$ cat src/rtl/div_scheduler.sv
// div_scheduler: requester side of the bike-computer divider interface.
// Latches speed / average-speed division requests, arbitrates between them,
// drives one operation at a time into the shared divider and collects the
// quotient into per-channel result registers (with divide-by-zero and
// timeout handling).
module div_scheduler #(
  parameter int unsigned WIDTH   = 12,
  parameter int unsigned TIMEOUT = 64
) (
  input  logic             clock,
  input  logic             reset,
  input  logic             spd_req,
  input  logic [WIDTH-1:0] spd_num,
  input  logic [WIDTH-1:0] spd_den,
  input  logic             avg_req,
  input  logic [WIDTH-1:0] avg_num,
  input  logic [WIDTH-1:0] avg_den,
  output logic [WIDTH-1:0] Dividend_spd,
  output logic [WIDTH-1:0] Divisor_spd,
  output logic [WIDTH-1:0] Dividend_avg_spd,
  output logic [WIDTH-1:0] Divisor_avg_spd,
  output logic             In_sel,
  output logic             Start,
  input  logic [WIDTH-1:0] Res,
  input  logic             Valid_out,
  output logic [WIDTH-1:0] spd_out,
  output logic             spd_upd,
  output logic [WIDTH-1:0] avg_out,
  output logic             avg_upd,
  output logic             timeout_err
);

  localparam int unsigned    CW       = $clog2(TIMEOUT);
  localparam logic [CW-1:0]  CNT_LAST = CW'(TIMEOUT - 1);

  typedef enum logic {
    S_IDLE = 1'b0,
    S_WAIT = 1'b1
  } state_t;

  typedef enum logic {
    CH_SPD = 1'b0,
    CH_AVG = 1'b1
  } chan_t;

  state_t           r_state;
  chan_t            r_last_sel;
  logic [CW-1:0]    r_cnt;

  logic             r_spd_pend;
  logic             r_avg_pend;
  logic [WIDTH-1:0] r_spd_num;
  logic [WIDTH-1:0] r_spd_den;
  logic [WIDTH-1:0] r_avg_num;
  logic [WIDTH-1:0] r_avg_den;

  logic             w_grant;
  chan_t            w_grant_sel;
  logic [WIDTH-1:0] w_grant_num;
  logic [WIDTH-1:0] w_grant_den;
  logic             w_grant_zero;
  logic             w_take_spd;
  logic             w_take_avg;

  // Arbitration: single pending channel wins outright, contention alternates.
  always_comb begin
    w_grant     = 1'b0;
    w_grant_sel = CH_SPD;
    if (r_state == S_IDLE && (r_spd_pend || r_avg_pend)) begin
      w_grant = 1'b1;
      if (r_spd_pend && r_avg_pend) begin
        w_grant_sel = (r_last_sel == CH_AVG) ? CH_SPD : CH_AVG;
      end else if (r_avg_pend) begin
        w_grant_sel = CH_AVG;
      end else begin
        w_grant_sel = CH_SPD;
      end
    end
    w_grant_num  = (w_grant_sel == CH_AVG) ? r_avg_num : r_spd_num;
    w_grant_den  = (w_grant_sel == CH_AVG) ? r_avg_den : r_spd_den;
    w_grant_zero = (w_grant_den == '0);
    w_take_spd   = w_grant && (w_grant_sel == CH_SPD);
    w_take_avg   = w_grant && (w_grant_sel == CH_AVG);
  end

  // Shadow operand capture: the latest request on a channel overwrites.
  always_ff @(posedge clock or posedge reset) begin
    if (reset) begin
      r_spd_num <= '0;
      r_spd_den <= '0;
      r_avg_num <= '0;
      r_avg_den <= '0;
    end else begin
      if (spd_req) begin
        r_spd_num <= spd_num;
        r_spd_den <= spd_den;
      end
      if (avg_req) begin
        r_avg_num <= avg_num;
        r_avg_den <= avg_den;
      end
    end
  end

  // Pending flags: a fresh request re-arms even on the edge that grants it.
  always_ff @(posedge clock or posedge reset) begin
    if (reset) begin
      r_spd_pend <= 1'b0;
      r_avg_pend <= 1'b0;
    end else begin
      r_spd_pend <= spd_req | (r_spd_pend & ~w_take_spd);
      r_avg_pend <= avg_req | (r_avg_pend & ~w_take_avg);
    end
  end

  // Scheduler FSM with registered divider-side and result-side outputs.
  always_ff @(posedge clock or posedge reset) begin
    if (reset) begin
      r_state          <= S_IDLE;
      r_last_sel       <= CH_AVG;
      r_cnt            <= '0;
      Dividend_spd     <= '0;
      Divisor_spd      <= '0;
      Dividend_avg_spd <= '0;
      Divisor_avg_spd  <= '0;
      In_sel           <= 1'b0;
      Start            <= 1'b0;
      spd_out          <= '0;
      spd_upd          <= 1'b0;
      avg_out          <= '0;
      avg_upd          <= 1'b0;
      timeout_err      <= 1'b0;
    end else begin
      Start       <= 1'b0;
      spd_upd     <= 1'b0;
      avg_upd     <= 1'b0;
      timeout_err <= 1'b0;
      case (r_state)
        S_IDLE: begin
          if (w_grant) begin
            r_last_sel <= w_grant_sel;
            if (w_grant_zero) begin
              // Quotient by zero is reported as 0 without touching the divider.
              if (w_grant_sel == CH_AVG) begin
                avg_out <= '0;
                avg_upd <= 1'b1;
              end else begin
                spd_out <= '0;
                spd_upd <= 1'b1;
              end
            end else begin
              if (w_grant_sel == CH_AVG) begin
                Dividend_avg_spd <= w_grant_num;
                Divisor_avg_spd  <= w_grant_den;
              end else begin
                Dividend_spd <= w_grant_num;
                Divisor_spd  <= w_grant_den;
              end
              In_sel  <= w_grant_sel;
              Start   <= 1'b1;
              r_cnt   <= '0;
              r_state <= S_WAIT;
            end
          end
        end
        S_WAIT: begin
          // A result on the expiry edge takes priority over the timeout.
          if (Valid_out) begin
            if (In_sel == CH_AVG) begin
              avg_out <= Res;
              avg_upd <= 1'b1;
            end else begin
              spd_out <= Res;
              spd_upd <= 1'b1;
            end
            r_state <= S_IDLE;
          end else if (r_cnt == CNT_LAST) begin
            timeout_err <= 1'b1;
            r_state     <= S_IDLE;
          end else begin
            r_cnt <= r_cnt + 1'b1;
          end
        end
        default: r_state <= S_IDLE;
      endcase
    end
  end

endmodule
$ cat config.mk
export PLATFORM = ihp-sg13g2
export DESIGN_NAME = div_scheduler
export DESIGN_NICKNAME = d
export VERILOG_FILES = /design/src/rtl/div_scheduler.sv
export SDC_FILE = /design/constraint.sdc
export NUM_CORES = 1
export LEC_CHECK = 0
export BUFFER_PORTS_ARGS = -buffer_cell sg13g2_buf_2
export CORE_MARGIN = 20
export CORE_UTILIZATION = 48
export CTS_CLUSTER_SIZE = 8
export DETAILED_ROUTE_END_ITERATION = 10
export PLACE_DENSITY = 0.78
export SLEW_MARGIN = 0
export SYNTH_ARGS = -nofsm -noshare
export SYNTH_HDL_FRONTEND = slang
export SYNTH_SLANG_ARGS = --single-unit
$ cat constraint.sdc
create_clock -name clock -period 2.6 [get_ports clock]
set_input_delay 0.13 -clock clock [delete_from_list [all_inputs] [get_ports clock]]
set_output_delay 0.13 -clock clock [all_outputs]
set_load 0.005 [all_outputs]
$ cat ihp-sg13g2_excerpts/config.mk
# Excerpt of ihp-sg13g2/config.mk
# The design's config.mk overrides what is set with ?=.
export DONT_USE_CELLS += \
sg13g2_lgcp_1 \
sg13g2_sighold \
sg13g2_slgcp_1 \
sg13g2_dfrbp_2
export CORE_MARGIN ?= 17.5
export PLACE_DENSITY ?= 0.65
export MIN_ROUTING_LAYER    ?= Metal2
export MAX_ROUTING_LAYER    ?= Metal5
$ cat ihp-sg13g2_excerpts/tech.lef
# Excerpt of ihp-sg13g2/lef/sg13g2_tech.lef
LAYER Metal2
  TYPE ROUTING ;
  DIRECTION VERTICAL ;
  PITCH 0.48 ;
  WIDTH 0.20 ;
END Metal2
LAYER Metal3
  TYPE ROUTING ;
  DIRECTION HORIZONTAL ;
  PITCH 0.42 ;
  WIDTH 0.20 ;
END Metal3
LAYER Metal4
  TYPE ROUTING ;
  DIRECTION VERTICAL ;
  PITCH 0.48 ;
  WIDTH 0.20 ;
END Metal4
LAYER Metal5
  TYPE ROUTING ;
  DIRECTION HORIZONTAL ;
  PITCH 0.42 ;
  WIDTH 0.20 ;
END Metal5
# Excerpt of ihp-sg13g2/lef/sg13g2_stdcell.lef
SITE CoreSite
  CLASS CORE ;
  SIZE 0.48 BY 3.78 ;
END CoreSite
$ cat ihp-sg13g2_excerpts/setRC.tcl
# Excerpt of ihp-sg13g2/setRC.tcl
# Resistance in kohm and capacitance in pF, per um of wire. Final timing uses extracted values instead.
set_layer_rc -layer Metal2 -resistance 2.53519E-03 -capacitance 1.69121E-04
set_layer_rc -layer Metal3 -resistance 1.54329E-03 -capacitance 1.82832E-04
set_layer_rc -layer Metal4 -resistance 6.31424E-04 -capacitance 1.66454E-04
set_layer_rc -layer Metal5 -resistance 6.84051E-04 -capacitance 8.57431E-05
set_wire_rc -signal -resistance 2.07259E-03 -capacitance 1.73072E-04
set_wire_rc -clock -resistance 2.48603E-03 -capacitance 1.44812E-04
$ cat ihp-sg13g2_excerpts/cells.lib
/* Parts of the Liberty data used for synthesis and timing (excerpt, values as in the source). It
   holds, for a selection of cell families, the type with the most total area after synthesis (run
   1). It also covers part of the worst setup path after layout (run 1). Delay tables are given for
   some arcs of that path. Where several tables fit an arc's edges, the slowest sets its delay;
   tables that set no delay on this path are left out. Everything else is left out. */
/* ihp-sg13g2/lib/sg13g2_stdcell_typ_1p20V_25C.lib */
library (sg13g2_stdcell_typ_1p20V_25C) {
  delay_model : table_lookup;
  capacitive_load_unit (1,pf);
  leakage_power_unit : "1pW";
  time_unit : "1ns";
  voltage_unit : "1V";
  nom_temperature : 25;
  nom_voltage : 1.2;
  operating_conditions (sg13g2_stdcell_typ_1p20V_25C) {
    process : 1;
    temperature : 25;
    voltage : 1.2;
  }
  lu_table_template (TIMING_DELAY_7x7ds1) {
    variable_1 : input_net_transition;
    variable_2 : total_output_net_capacitance;
  }
  cell (sg13g2_buf_1) {
    area : 7.2576;
    pin (X) {
      direction : "output";
      function : "A";
      timing () {
        related_pin : "A";
        timing_sense : positive_unate;
        timing_type : combinational;
        cell_rise (TIMING_DELAY_7x7ds1) {
          index_1 ("0.0186, 0.0966, 0.174, 0.3294, 0.6408, 1.263, 2.5074");
          index_2 ("0.001, 0.0234, 0.039, 0.0648, 0.108, 0.18, 0.3");
          values ( \
            "0.0497009, 0.115315, 0.158891, 0.230819, 0.350969, 0.551218, 0.884669", \
            "0.0829743, 0.149228, 0.192875, 0.26469, 0.385024, 0.585176, 0.91895", \
            "0.103788, 0.170779, 0.214343, 0.286279, 0.406452, 0.606907, 0.940268", \
            "0.132908, 0.202704, 0.246186, 0.317797, 0.437829, 0.63809, 0.971759", \
            "0.172056, 0.249008, 0.292117, 0.363637, 0.483223, 0.683356, 1.01661", \
            "0.224761, 0.315172, 0.358203, 0.429152, 0.5489, 0.747993, 1.08054", \
            "0.295565, 0.406667, 0.45348, 0.525325, 0.64542, 0.845755, 1.1786" \
          );
        }
      }
    }
    pin (A) {
      direction : "input";
      capacitance : 0.00226339;
    }
  }
  cell (sg13g2_dfrbpq_1) {
    area : 48.9888;
    cell_leakage_power : 510.516;
    pin (Q) {
      direction : "output";
      function : "IQ";
    }
    pin (CLK) {
      direction : "input";
      capacitance : 0.00276968;
    }
    pin (D) {
      direction : "input";
      capacitance : 0.00141962;
    }
    pin (RESET_B) {
      direction : "input";
      capacitance : 0.00508666;
    }
    ff (IQ,IQN) {
      clear : "RESET_B'";
      clocked_on : "CLK";
      next_state : "D";
    }
  }
  cell (sg13g2_inv_1) {
    area : 5.4432;
    cell_leakage_power : 63.0032;
    pin (Y) {
      direction : "output";
      function : "!(A)";
    }
    pin (A) {
      direction : "input";
      capacitance : 0.00286745;
    }
  }
  cell (sg13g2_mux2_1) {
    area : 18.144;
    cell_leakage_power : 246.339;
    pin (X) {
      direction : "output";
      function : "(!S*A0)+(S*A1)";
      timing () {
        related_pin : "S";
        timing_sense : negative_unate;
        timing_type : combinational;
        when : "(A0 * !A1)";
        cell_rise (TIMING_DELAY_7x7ds1) {
          index_1 ("0.0186, 0.0966, 0.174, 0.3294, 0.6408, 1.263, 2.5074");
          index_2 ("0.001, 0.0234, 0.039, 0.0648, 0.108, 0.18, 0.3");
          values ( \
            "0.115562, 0.184804, 0.228487, 0.300162, 0.420002, 0.619189, 0.950864", \
            "0.148863, 0.218209, 0.261906, 0.333675, 0.453421, 0.652689, 0.984593", \
            "0.169573, 0.238893, 0.282511, 0.354227, 0.473924, 0.673092, 1.00505", \
            "0.198968, 0.268352, 0.312032, 0.383808, 0.503451, 0.702602, 1.03451", \
            "0.239616, 0.309238, 0.352924, 0.424786, 0.544443, 0.743686, 1.07545", \
            "0.291374, 0.361519, 0.405289, 0.477068, 0.596893, 0.796155, 1.12786", \
            "0.354329, 0.426147, 0.46997, 0.541779, 0.661602, 0.861093, 1.19323" \
          );
        }
      }
    }
    pin (A0) {
      direction : "input";
      capacitance : 0.00278055;
    }
    pin (A1) {
      direction : "input";
      capacitance : 0.00288461;
    }
    pin (S) {
      direction : "input";
      capacitance : 0.00505031;
    }
  }
  cell (sg13g2_nand2b_1) {
    area : 9.072;
    pin (Y) {
      direction : "output";
      function : "!(!A_N*B)";
      timing () {
        related_pin : "B";
        timing_sense : negative_unate;
        timing_type : combinational;
        cell_fall (TIMING_DELAY_7x7ds1) {
          index_1 ("0.0186, 0.0966, 0.174, 0.3294, 0.6408, 1.263, 2.5074");
          index_2 ("0.001, 0.0234, 0.039, 0.0648, 0.108, 0.18, 0.3");
          values ( \
            "0.0378554, 0.132506, 0.196462, 0.302053, 0.478916, 0.773413, 1.26427", \
            "0.0611691, 0.167966, 0.232847, 0.338875, 0.515902, 0.81089, 1.30158", \
            "0.0754259, 0.198831, 0.266945, 0.37446, 0.551809, 0.846785, 1.33795", \
            "0.0940075, 0.24977, 0.326231, 0.441276, 0.622631, 0.918241, 1.40941", \
            "0.118875, 0.329258, 0.423382, 0.556032, 0.754215, 1.0608, 1.55492", \
            "0.15409, 0.447406, 0.570418, 0.737968, 0.97323, 1.31611, 1.83709", \
            "0.205912, 0.609021, 0.783527, 1.00924, 1.31097, 1.72908, 2.32408" \
          );
        }
      }
    }
    pin (A_N) {
      direction : "input";
      capacitance : 0.00224218;
    }
    pin (B) {
      direction : "input";
      capacitance : 0.00302537;
    }
  }
  cell (sg13g2_nand3_1) {
    area : 9.072;
    cell_leakage_power : 87.1848;
    pin (Y) {
      direction : "output";
      function : "!(A*B*C)";
    }
    pin (A) {
      direction : "input";
      capacitance : 0.00287977;
    }
    pin (B) {
      direction : "input";
      capacitance : 0.00300949;
    }
    pin (C) {
      direction : "input";
      capacitance : 0.00297917;
    }
  }
  cell (sg13g2_o21ai_1) {
    area : 9.072;
    cell_leakage_power : 126.64;
    pin (Y) {
      direction : "output";
      function : "!((A1+A2)*B1)";
    }
    pin (A1) {
      direction : "input";
      capacitance : 0.00337155;
    }
    pin (A2) {
      direction : "input";
      capacitance : 0.0033406;
    }
    pin (B1) {
      direction : "input";
      capacitance : 0.00320963;
    }
  }
}
Word-level counts from Yosys, hierarchy flattened

Cells that the tools add are included.

Register bits: 135
Input port bits: 65
Output and inout port bits: 77
Word-level logic and storage cells: 99

Add/sub/neg operators: 1
Equal/unequal tests: 11
Mux-type cells: 45
Bitwise operators: 9
Reductions and logical operators: 13

Operators by type and width:

| kind                                                          | number |
|---|---|
| 12-bit two-way mux                                            | 12 |
| 12-bit one-hot mux with 2 select lines                        | 2 |
| 6-bit two-way mux                                             | 4 |
| 1-bit two-way mux                                             | 23 |
| 2-bit != test, second input constant                          | 10 |
| 12-bit zero test                                              | 1 |
| 6-bit one-hot mux with 2 select lines                         | 1 |
| 4-bit AND reduction                                           | 3 |
| 5-bit AND reduction                                           | 2 |
| 6-bit by 1-bit adder with 6-bit output, second input constant | 1 |
| 6-bit == test, second input constant                          | 1 |
| 1-bit one-hot mux with 2 select lines                         | 3 |
| 1-bit NOT                                                     | 5 |
| 1-bit logical AND                                             | 4 |
| 3-bit AND reduction                                           | 1 |
| 1-bit bitwise AND                                             | 2 |
| 1-bit bitwise OR                                              | 2 |
| 2-bit AND reduction                                           | 1 |
| 1-bit logical OR                                              | 1 |

Depth between registers and ports, before layout

Gate-level depths: netlist (run 1).

Depth after elaboration: 8
Gate-level depth with buffers: 8
Mapped depth without buffers: 5

Least setup slack after synthesis (run 1)

OpenSTA, ideal clock, no wires.

Kind: flip-flop to flip-flop
Start: register r_avg_den[5]
End: register Dividend_avg_spd[0]
Library setup time: 0.122 ns
Arrival: 0.945 ns
Data required time: 2.478 ns
Slack: 1.534 ns
Stages on the path, launching flop included: 7
Buffers on the path: 2
Clock period less this slack: 1.066 ns
Path through: dfrbpq_1 > nor4_2 > and4_1 > nand2b_1 > buf_2 > buf_8 > mux2_1

Cells in the longest elaborated chain, start to end: 4

Ends and longest elaborated chain:

| what                          | line | text |
|---|---|---|
| from (decl)                   | 55   | `logic [WIDTH-1:0] r_avg_den;` |
| from (signal assigned)        | 100  | `r_avg_den <= avg_den;` |
| 12-bit two-way mux            | 80   | `w_grant_den = (w_grant_sel == CH_AVG) ? r_avg_den : r_spd_den;` |
| 12-bit zero test              | 81   | `w_grant_zero = (w_grant_den == '0);` |
| 1-bit NOT (no line)           | --   |  |
| 4-bit AND reduction (no line) | --   |  |
| to (signal assigned)          | 153  | `Dividend_avg_spd <= w_grant_num;` |
| to (decl)                     | 20   | `output logic [WIDTH-1:0] Dividend_avg_spd,` |

Every way passes these cells.
A chain may end at the register's enable or synchronous reset.

Worst setup path after layout (run 1)

Start: register r_last_sel
End: register Dividend_avg_spd[2]

Cells in the longest elaborated chain, start to end: 7
Elaborated cells on any way between the ends: 8
Those cells by class: mux (5); bitwise (1); reduce/logical (2)

Ends and longest elaborated chain:

| what                          | line | text |
|---|---|---|
| from (decl)                   | 47   | `chan_t r_last_sel;` |
| from (signal assigned)        | 141  | `r_last_sel <= w_grant_sel;` |
| 1-bit two-way mux (*)         | 72   | `w_grant_sel = (r_last_sel == CH_AVG) ? CH_SPD : CH_AVG;` |
| 1-bit two-way mux (*)         | 71   | `if (r_spd_pend && r_avg_pend) begin` |
| 1-bit two-way mux (*)         | 69   | `if (r_state == S_IDLE && (r_spd_pend \|\| r_avg_pend)) begin` |
| 12-bit two-way mux            | 80   |  |
| 12-bit zero test              | 81   |  |
| 1-bit NOT (no line)           | --   |  |
| 4-bit AND reduction (no line) | --   |  |

Mark *: on every way between the ends. The rest lies on a longest branch, timed or not.

The excerpt's cells in the synthesized netlist (run 1)

Instances and area:

| cell                          | number | total area (µm²) |
|---|---|---|
| dfrbpq_1                      | 135    | 6,613.5 |
| mux2_1                        | 82     | 1,487.8 |
| o21ai_1                       | 36     | 326.6 |
| nand3_1                       | 29     | 263.1 |
| inv_1                         | 46     | 250.4 |
| buf_1                         | 10     | 72.6 |
| nand2b_1                      | 6      | 54.4 |
| types not in the excerpt (21) | 72     | 843.2 |
| all cells                     | 416    | 9,911.5 |

Cell delays on the worst setup path of the routed design (run 1)

Loads are pin plus wire capacitance. Wire resistance can move a delay away from a plain table lookup.

Kind: flip-flop to flip-flop
Clock arrival at the launching flip-flop: 0.3575 ns

Arc by arc:

| cell     | arc    | transitions | wire delay to the input (ns) | input transition (ns) | output load (pF) | arc delay (ns) |
|---|---|---|---|---|---|---|
| dfrbpq_1 | CLK->Q | rise->rise  | 0.0000                       | 0.0244                | 0.0172           | 0.2063 |
| nand2b_2 | A_N->Y | rise->rise  | 0.0002                       | 0.0778                | 0.0141           | 0.1175 |
| nor2b_1  | B_N->Y | rise->rise  | 0.0002                       | 0.0463                | 0.0159           | 0.1709 |
| buf_1    | A->X   | rise->rise  | 0.0002                       | 0.1499                | 0.0330           | 0.1907 |
| nand2b_1 | B->Y   | rise->fall  | 0.0005                       | 0.1408                | 0.0343           | 0.2319 |
| buf_1    | A->X   | fall->fall  | 0.0002                       | 0.2094                | 0.0400           | 0.2072 |
| buf_1    | A->X   | fall->fall  | 0.0006                       | 0.1299                | 0.0525           | 0.2156 |
| mux2_1   | S->X   | fall->rise  | 0.0016                       | 0.1674                | 0.0116           | 0.2004 |

Arrival: 1.9014 ns
Data required time: 2.8376 ns
Slack: 0.9361 ns

==> results.toml, run 1 <==
[setup_path]
worst_setup_path_end_kind = "flip-flop"
startpoint = "r_last_sel"
start_kind = "flip-flop"
crit_type = "reg2reg"
worstPathArrival_ps = 1900
cp.required_ps = 2840
cpMaxStageDelayCell = "nand2b_1"
path_cells = "nand2b_2 > nor2b_1 > buf_1 > nand2b_1 > buf_1 > buf_1 > mux2_1"
r2r_start = "r_last_sel"
worstPathMaxFanout = 8
slowest_delay_ps = 230
cpMostUsedCell = "buf_1"

[final_layout]
fin_nets = 759
drive_gt1_share_pct = 28.61
final_util_pct = 68.91
area_growth_pct = 39.56
fillers = 813
num_antenna_cells = 0
stdcell_count = 699

[floorplanning]
io_pins = 142
initial_core_util_pct = 49.38
dieWidth_um = 183.7
dieArea_um2 = 33750
core_area_um2 = 20070
die_y_um = 183.7
tap-cell-count = 0
row_count = 37

[clock_tree]
post_cts_resized = 0
cts_buffers = 49
cts.htree.levels = 5
cts_num_sinks = 135
tritoncts = "built"
cts_root_buffer = "buf_8"
path_clk_slew_ps = 30
clk_path_buf_depth = 3
clock_latency_ps = 360

[global_route]
grt_antenna_before_repair = 0
grt_max_degree = 17
grt_pass1_vias = 4498
grt_pass1_wl_um = 33030
gr-total-overflow = 0
grt_usage_pct = 8.715

[synth]
synthesis.nets = 481
yosysWarnings = 1
synth.top_cell.area_share_pct = 66.73
synth.area.top_cells = "dfrbpq_1 (67%), mux2_1 (15%), o21ai_1 (3.3%), nand3_1 (2.7%), inv_1 (2.5%)"
synth_compound_area_share_pct = 5.505
avgSynthCellArea_um2 = 23.83
synthesis.area_um2 = 9912
synth_comb_area_leader = "multiplexers"
ys_seq_elements = 135
ys_seq_area_share_pct = 66.73
synthSimpleGateAreaFrac_pct = 7.707
syn_inst = 416
yosys.area.top_type = "dfrbpq_1"
synth_xor_area_share_pct = 0
yosysUniqueCellTypes = 28
synthMuxAreaShare_pct = 15.01

[routing]
via_count = 4169
drcViolationCount = 0
via_per_inst = 5.964
postRouteAntennaNets = 0
dr.pass1.iters = 4
post_drt_wl_per_cell_um = 31.33
finalWirelength_um = 21900
drtIter0Drc = 222

[power]
total_power_mw = 7.746
vdd_drop_max_v = 0.004278
power.internal_mw = 6.185
p_sw_share_pct = 20.14
p_seq_share_pct = 51.0
power_density_nw_per_um2 = 559.9
power.switching_mw = 1.560
leakagePower_nw = 532.8
combPwrFrac_pct = 15.6
p_clk_share_pct = 33.4

[sta]
maxClockFrequency_mhz = 601.0
rsz0062_at_grt = "no"
finalSetupTns_ps = 0
worst_slew_pin_slew_ps = 325.2
layout_min_cycle_time_ps = 1664
fin_crit_sh_pct = 64.00
drv_fanout = 1
finalHoldViolations = 0
setup_viol_count_final = 0
fin_skew_ps = 6.282
relSlewSlack_pct = 87.03
slew_viol_final = 0

[hold_path]
hp-class = "in2reg"
min-delay-start = "avg_req"

[flow_run]
max_cap_viol_count = 0

[run_status]
violations = "max-fanout violations"
outcome = "finished with violations"

[placement]
port_buffers = 141
dp_cells = 580
hpwl_um = 14700
gp_congestion = 0.5628
## power by group through the flow
stage	clock (mW)	sequential, mW	combinational [mW]
floorplan	0	3.90	0.558
global placement	0	3.94	1.12
detailed placement	0	3.95	1.14
CTS	2.60	3.94	1.21
global route	2.70	4.00	1.32
finish	2.59	3.95	1.21
## kinds of logic after synthesis
logic type      Yosys count
simple gates             76
flops                   135
buf+inv                  67
compound gates           56
mux                      82
## layer usage
metal / wire length [um] / track usage, % / vias to the layer above
Metal5: 0 / 0 / -
Metal4: 660 / 0.2956 / 0
Metal3: 9245 / 13.04 / 89
Metal2: 11990 / 22.72 / 1971
Metal1: - / - / 2109
## final timing paths
path                                            end  slack [ps]  depth (start not counted)
worst max-delay path            Dividend_avg_spd[2]         940                          7
worst min register to register          timeout_err         290                          1
min in group asynchronous       Divisor_avg_spd[10]         420                          3
worst min-delay path                   r_avg_num[0]          40                          2
max in group asynchronous                avg_out[4]        1440                          6
worst max register to register  Dividend_avg_spd[2]         940                          7
## metrics by stage
step	hold WS (ps)	setup WS, ps	instance area, um^2
floorplan	228.8	1083	9914
global placement	281.1	1088	11260
detailed placement	284.2	1036	11260
CTS	12.24	1018	13830
global route	16.40	848.3	13830
finish	35.72	936.1	13830
## cell usage in the layout (no fill, tap or decap), types with 16 or more instances in the layout
master and n:
mux2_1 82, o21ai_1 36, nand3_1 29, buf_16 16
buf_8 33, buf_1 44, dfrbpq_1 135, dlygate4sd3_1 63
inv_1 52, buf_2 141
## cells in the mapped netlist
cell / instances
a21o_1: 2
a21oi_1: 3
a221oi_1: 1
a22oi_1: 14
and2_1: 7
and3_1: 1
and4_1: 1
buf_1: 10
buf_2: 5
buf_4: 1
buf_8: 5
dfrbpq_1: 135
inv_1: 46
mux2_1: 82
nand2_1: 5
nand2_2: 1
nand2b_1: 6
nand2b_2: 1
nand3_1: 29
nand4_1: 1
nor2_1: 6
nor2_2: 2
nor2b_1: 1
nor3_1: 6
nor4_1: 3
nor4_2: 5
o21ai_1: 36
or3_1: 1
## critical path: cells and delay by family (launching register included)
family | cells | cell delay (ps)
flops | 1 | 210
simple gates | 3 | 520
mux | 1 | 200
buf+inv | 3 | 620
## area by class of cell
type / count / area, um^2 / share of cell area [%]
clock buffers: 49 / 1504 / 10.87
flip-flops and latches: 135 / 6613 / 47.81
multi-input cells: 214 / 2798 / 20.23
repair buffers: 248 / 2627 / 18.99
inverters: 46 / 252.2 / 1.823
clock inverters: 7 / 38.10 / 0.2754
## timing repair
action                     CTS  global route
setup buffers                0             0
hold endpoints to repair    73             0
setup endpoints to repair    0             0
hold buffers                63             0
Note: power is estimated with default switching activity, not from simulation.
==> run 2: changes to the inputs <==
==> constraint.sdc (replaced) <==
create_clock -name clock -period 1.5 [get_ports clock]
set_input_delay 0.075 -clock clock [delete_from_list [all_inputs] [get_ports clock]]
set_output_delay 0.075 -clock clock [all_outputs]
set_load 0.005 [all_outputs]
==> results.toml, run 2 (synthesis results as in run 1) <==
[run_status]
outcome = "finished with violations"
violations = "max-fanout violations"

[floorplanning]
die_y_um = 183.7
core_area_um2 = 20070
dieArea_um2 = 33750
dieWidth_um = 183.7
row_count = 37
io_pins = 142
tap-cell-count = 0
initial_core_util_pct = 49.38

[routing]
postRouteAntennaNets = 0
drcViolationCount = 0
post_drt_wl_per_cell_um = 30.39
finalWirelength_um = 21460
via_per_inst = 5.945
dr.pass1.iters = 4
route.metal3.wl_um = 9371
dr_wl_metal4_um = 406
wl_metal2_um = 11670
drtIter0Drc = 206
via_count = 4197

[sta]
fin_ws_ps = 133.5
finalSetupTns_ps = 0
drv_fanout = 1
whs_ps = 126.2
finalHoldViolations = 0
fin_crit_sh_pct = 91.10
setup_viol_count_final = 0
rsz0062_at_grt = "no"
layout_min_cycle_time_ps = 1367
slew_viol_final = 0
relSlewSlack_pct = 86.47
worst_slew_pin_slew_ps = 339.2
fin_skew_ps = 4.562
maxClockFrequency_mhz = 731.8

[global_route]
grt_pass1_vias = 4533
grt_usage_pct = 8.598
grt_antenna_before_repair = 0
gr-total-overflow = 0
grt_max_degree = 17
grt_pass1_wl_um = 32670

[power]
power_density_nw_per_um2 = 963.3
vdd_drop_max_v = 0.01362
total_power_mw = 13.41
leakagePower_nw = 525.0

[clock_tree]
cts_root_buffer = "buf_8"
clock_latency_ps = 360
cts_buffers = 49
clk_path_buf_depth = 3
path_clk_slew_ps = 30
cts_num_sinks = 135
cts.htree.levels = 5
tritoncts = "built"

[placement]
gp_congestion = 0.5727
place_ws_ps = 110.6
place_area_um2 = 11320
dp_cells = 585
hpwl_um = 14960
port_buffers = 141

[final_layout]
fin_nets = 766
stdcell_area_um2 = 13930
layout_common_cells = "buf_2 (147), dfrbpq_1 (135), mux2_1 (82)"
final_util_pct = 69.38
layout_commonest_cell = "buf_2"
num_antenna_cells = 0
stdcell_count = 706
area_growth_pct = 40.49
drive_gt1_share_pct = 29.46

[setup_path]
r2r_start = "r_state"
path_cells = "nand2b_1 > nor2b_1 > a221oi_1 > nor2_2 > buf_2 > o21ai_1"
worstPathMaxFanout = 8
crit_type = "reg2reg"
cp.required_ps = 1740
startpoint = "r_state"
r2r_cells = 6
reg2reg_slack_ps = 130
r2r_end = "avg_out[3]"
cpMaxStageDelayCell = "dfrbpq_1"
worstPathArrival_ps = 1600
worst_setup_path_end_kind = "flip-flop"
start_kind = "flip-flop"
slowest_delay_ps = 230

[flow_run]
max_cap_viol_count = 0

[hold_path]
hp-class = "in2async"
run 2: cell types whose count changed in the layout (fill, tap and decap cells not counted), sizes merged:
cell	change
buf	+5
dlygate4sd3	+2
run 2: layout make-up:
cell class,count,area (um^2)
clock buffer,49,1504
timing repair buffer,255,2714
fill,831,6147
multi-input combinational,214,2803
clock inverter,7,38.10
sequential,135,6613
inverter,46,252.2
run 2: worst max path at each step:
stage | end | slack (ps) | cells after the start
after floorplan | Dividend_avg_spd[0] | 40 | 1
after global placement | Dividend_spd[7] | 210 | 5
after detailed placement | Divisor_avg_spd[2] | 110 | 6
after CTS | Divisor_avg_spd[2] | 70 | 6
after global routing | avg_out[3] | 20 | 6
final | avg_out[3] | 130 | 6
run 2: worst max-delay path, delay by kind of cell (launching register included):
kind                   cells  cell delay [ps]
AND/OR/NAND/NOR            3              560
flip-flops                 1              230
AO/OA/AOI/OAI              2              280
buffers and inverters      1              170
run 2: power by group:
group / switching, mW / internal, mW / total (mW)
sequential: 0.460 / 6.37 / 6.83
combinational: 0.918 / 1.19 / 2.11
clock: 1.30 / 3.17 / 4.47
run 2: what timing repair did:
item	CTS	global route
gates resized for setup	0	1
hold buffers	64	1
setup buffers	0	0
setup endpoints to repair	0	18
endpoints found under the hold margin	76	2
run 2: metal layers:
layer   global-route usage, %  part of all wire, %  vias up
Metal3                  13.29                   44       59
Metal5                      0               0.0093        -
Metal4                      0                  1.9        2
Metal2                  22.14                   54     2009
Metal1                      -                    -     2127
==> run 3: changes to the inputs <==
--- a/config.mk
+++ b/config.mk
@@ -7,10 +7,10 @@
 export LEC_CHECK = 0
 export BUFFER_PORTS_ARGS = -buffer_cell sg13g2_buf_2
 export CORE_MARGIN = 20
-export CORE_UTILIZATION = 48
+export CORE_UTILIZATION = 53
 export CTS_CLUSTER_SIZE = 8
 export DETAILED_ROUTE_END_ITERATION = 10
-export PLACE_DENSITY = 0.78
+export PLACE_DENSITY = 0.81
 export SLEW_MARGIN = 0
 export SYNTH_ARGS = -nofsm -noshare
 export SYNTH_HDL_FRONTEND = slang
==> constraint.sdc (replaced) <==
create_clock -name clock -period 1.35 [get_ports clock]
set_input_delay 0.0675 -clock clock [delete_from_list [all_inputs] [get_ports clock]]
set_output_delay 0.0675 -clock clock [all_outputs]
set_load 0.005 [all_outputs]
==> results.toml, run 3 (synthesis results as in run 1) <==
[floorplanning]
dieArea_um2 = 31240
io_pins = 142
core_area_um2 = 18040
dieWidth_um = 176.8
initial_core_util_pct = 54.96
row_count = 35
tap-cell-count = 0
die_y_um = 176.8

[routing]
finalWirelength_um = 21720
via_count = 4227
dr_wl_metal4_um = 506
route.metal3.wl_um = 9014
via_per_inst = 5.846
wl_metal2_um = 12160
post_drt_wl_per_cell_um = 30.04
postRouteAntennaNets = 0
dr.pass1.iters = 4
drtIter0Drc = 229
drcViolationCount = 0

[placement]
hpwl_um = 15210
port_buffers = 141
gp_congestion = 0.5829

[clock_tree]
tritoncts = "built"
cts_num_sinks = 135
clock_latency_ps = 420
cts_buffers = 49
cts_root_buffer = "buf_4"
clk_path_buf_depth = 3
path_clk_slew_ps = 40
cts.htree.levels = 5

[sta]
drv_fanout = 1
layout_min_cycle_time_ps = 1273
setup_viol_count_final = 0
relSlewSlack_pct = 86.77
maxClockFrequency_mhz = 785.3
fin_crit_sh_pct = 94.32
finalSetupTns_ps = 0
slew_viol_final = 0
fin_skew_ps = 12.19
worst_slew_pin_slew_ps = 331.8
finalHoldViolations = 0

[setup_path]
cpMostUsedCell = "buf_2"
path_depth = 7
r2r_cells = 7
worstPathArrival_ps = 1570
crit_family = "simple AND/OR/NAND/NOR gates"
startpoint = "r_spd_den[6]"
path_cells = "nor4_2 > and3_2 > a221oi_1 > buf_2 > nor2_2 > buf_2 > o21ai_1"
reg2reg_slack_ps = 80
cpMaxStageDelayCell = "and3_2"
worst_setup_path_end_kind = "flip-flop"
cp.required_ps = 1650
r2r_start = "r_spd_den[6]"
start_kind = "flip-flop"
r2r_end = "avg_out[5]"
cp_num_buf_inv = 2
crit_type = "reg2reg"
slowest_delay_ps = 210
worstPathMaxFanout = 8

[final_layout]
area_growth_pct = 36.23
num_antenna_cells = 0
fin_nets = 783
drive_gt1_share_pct = 30.43
layout_commonest_cell = "buf_2"
layout_common_cells = "buf_2 (154), dfrbpq_1 (135), mux2_1 (82)"
register_area_um2 = 6613
fillers = 688
multi_input_area_um2 = 2820

[power]
p_sw_share_pct = 20.76
p_clk_share_pct = 22.4
combPwrFrac_pct = 18.9
power.switching_mw = 2.679
p_seq_share_pct = 58.7
power_density_nw_per_um2 = 955.5
vdd_drop_max_v = 0.01036
power.internal_mw = 10.22
leakagePower_nw = 408.7
total_power_mw = 12.90

[hold_path]
hp-class = "in2reg"
worstHoldPathCells = 4
min_to = "r_avg_den[8]"
min-delay-start = "avg_req"

[global_route]
grt_pass1_vias = 4554
gr-total-overflow = 0
grt_pass1_wl_um = 32690
grt_usage_pct = 9.261
grt_max_degree = 17
grt_antenna_before_repair = 0

[run_status]
outcome = "finished with violations"
violations = "max-fanout violations"

[flow_run]
max_cap_viol_count = 0
run 3: changes by cell type in the layout (fill, tap and decap cells not counted), sizes merged:
cell	delta
buf	+13
dlygate4sd3	+4
run 3: layout make-up:
| type | count | area share [%] |
|---|---|---|
| Multi-Input combinational cell | 214 | 20.88 |
| Sequential cell | 135 | 48.98 |
| Clock buffer | 49 | 6.342 |
| Clock inverter | 7 | 0.2822 |
| Timing Repair Buffer | 272 | 21.62 |
| Inverter | 46 | 1.895 |
run 3: through the flow:
step           util, %  setup slack (ps)  hold slack, ps  instances  area (um^2)
3_3_place_gp     63.16             97.00           244.0        589        11390
3_5_place_dp     63.16             28.42           251.2        589        11390
4_1_cts          74.37             7.625           6.788        714        13410
2_1_floorplan        -             283.7           166.3        416         9918
5_1_grt          74.87           -0.9153           21.49        723        13500
6_report         74.87             76.67           31.76        723        13500
run 3: power by group through the flow:
stage          Combinational [mW]  Sequential [mW]  Clock (mW)
5_1_grt                      2.66             7.68        3.06
4_1_cts                      2.42             7.58        2.89
2_1_floorplan                1.07             7.50           0
3_5_place_dp                 2.27             7.62           0
3_3_place_gp                 2.19             7.57           0
6_report                     2.44             7.58        2.88
run 3: per-layer routing:
metal	vias up	share of wire [%]	global-route usage, %
Metal1	2173	-	-
Metal2	1953	56	24.75
Metal3	99	41	13.55
Metal4	2	2.3	0.1169
Metal5	-	0.20	0
run 3: tightest hold or removal path, cell delays in order:
cell	delay [ps]
buf_2	110
buf_1	140
nand2_1	60
o21ai_1	40
run 3: repair_timing:
item,in CTS,in global routing
hold buffers,69,0
gates resized for setup,0,5
setup endpoints to repair,0,35
endpoints found under the hold margin,86,0
setup buffers,0,9
run 3: worst max path at each step:
stage,to,slack (ps)
after floorplan,Dividend_avg_spd[0],280
after global placement,Divisor_spd[2],100
after detailed placement,spd_out[11],30
after CTS,spd_out[7],8
after global routing,avg_out[5],-0.9
final,avg_out[5],80
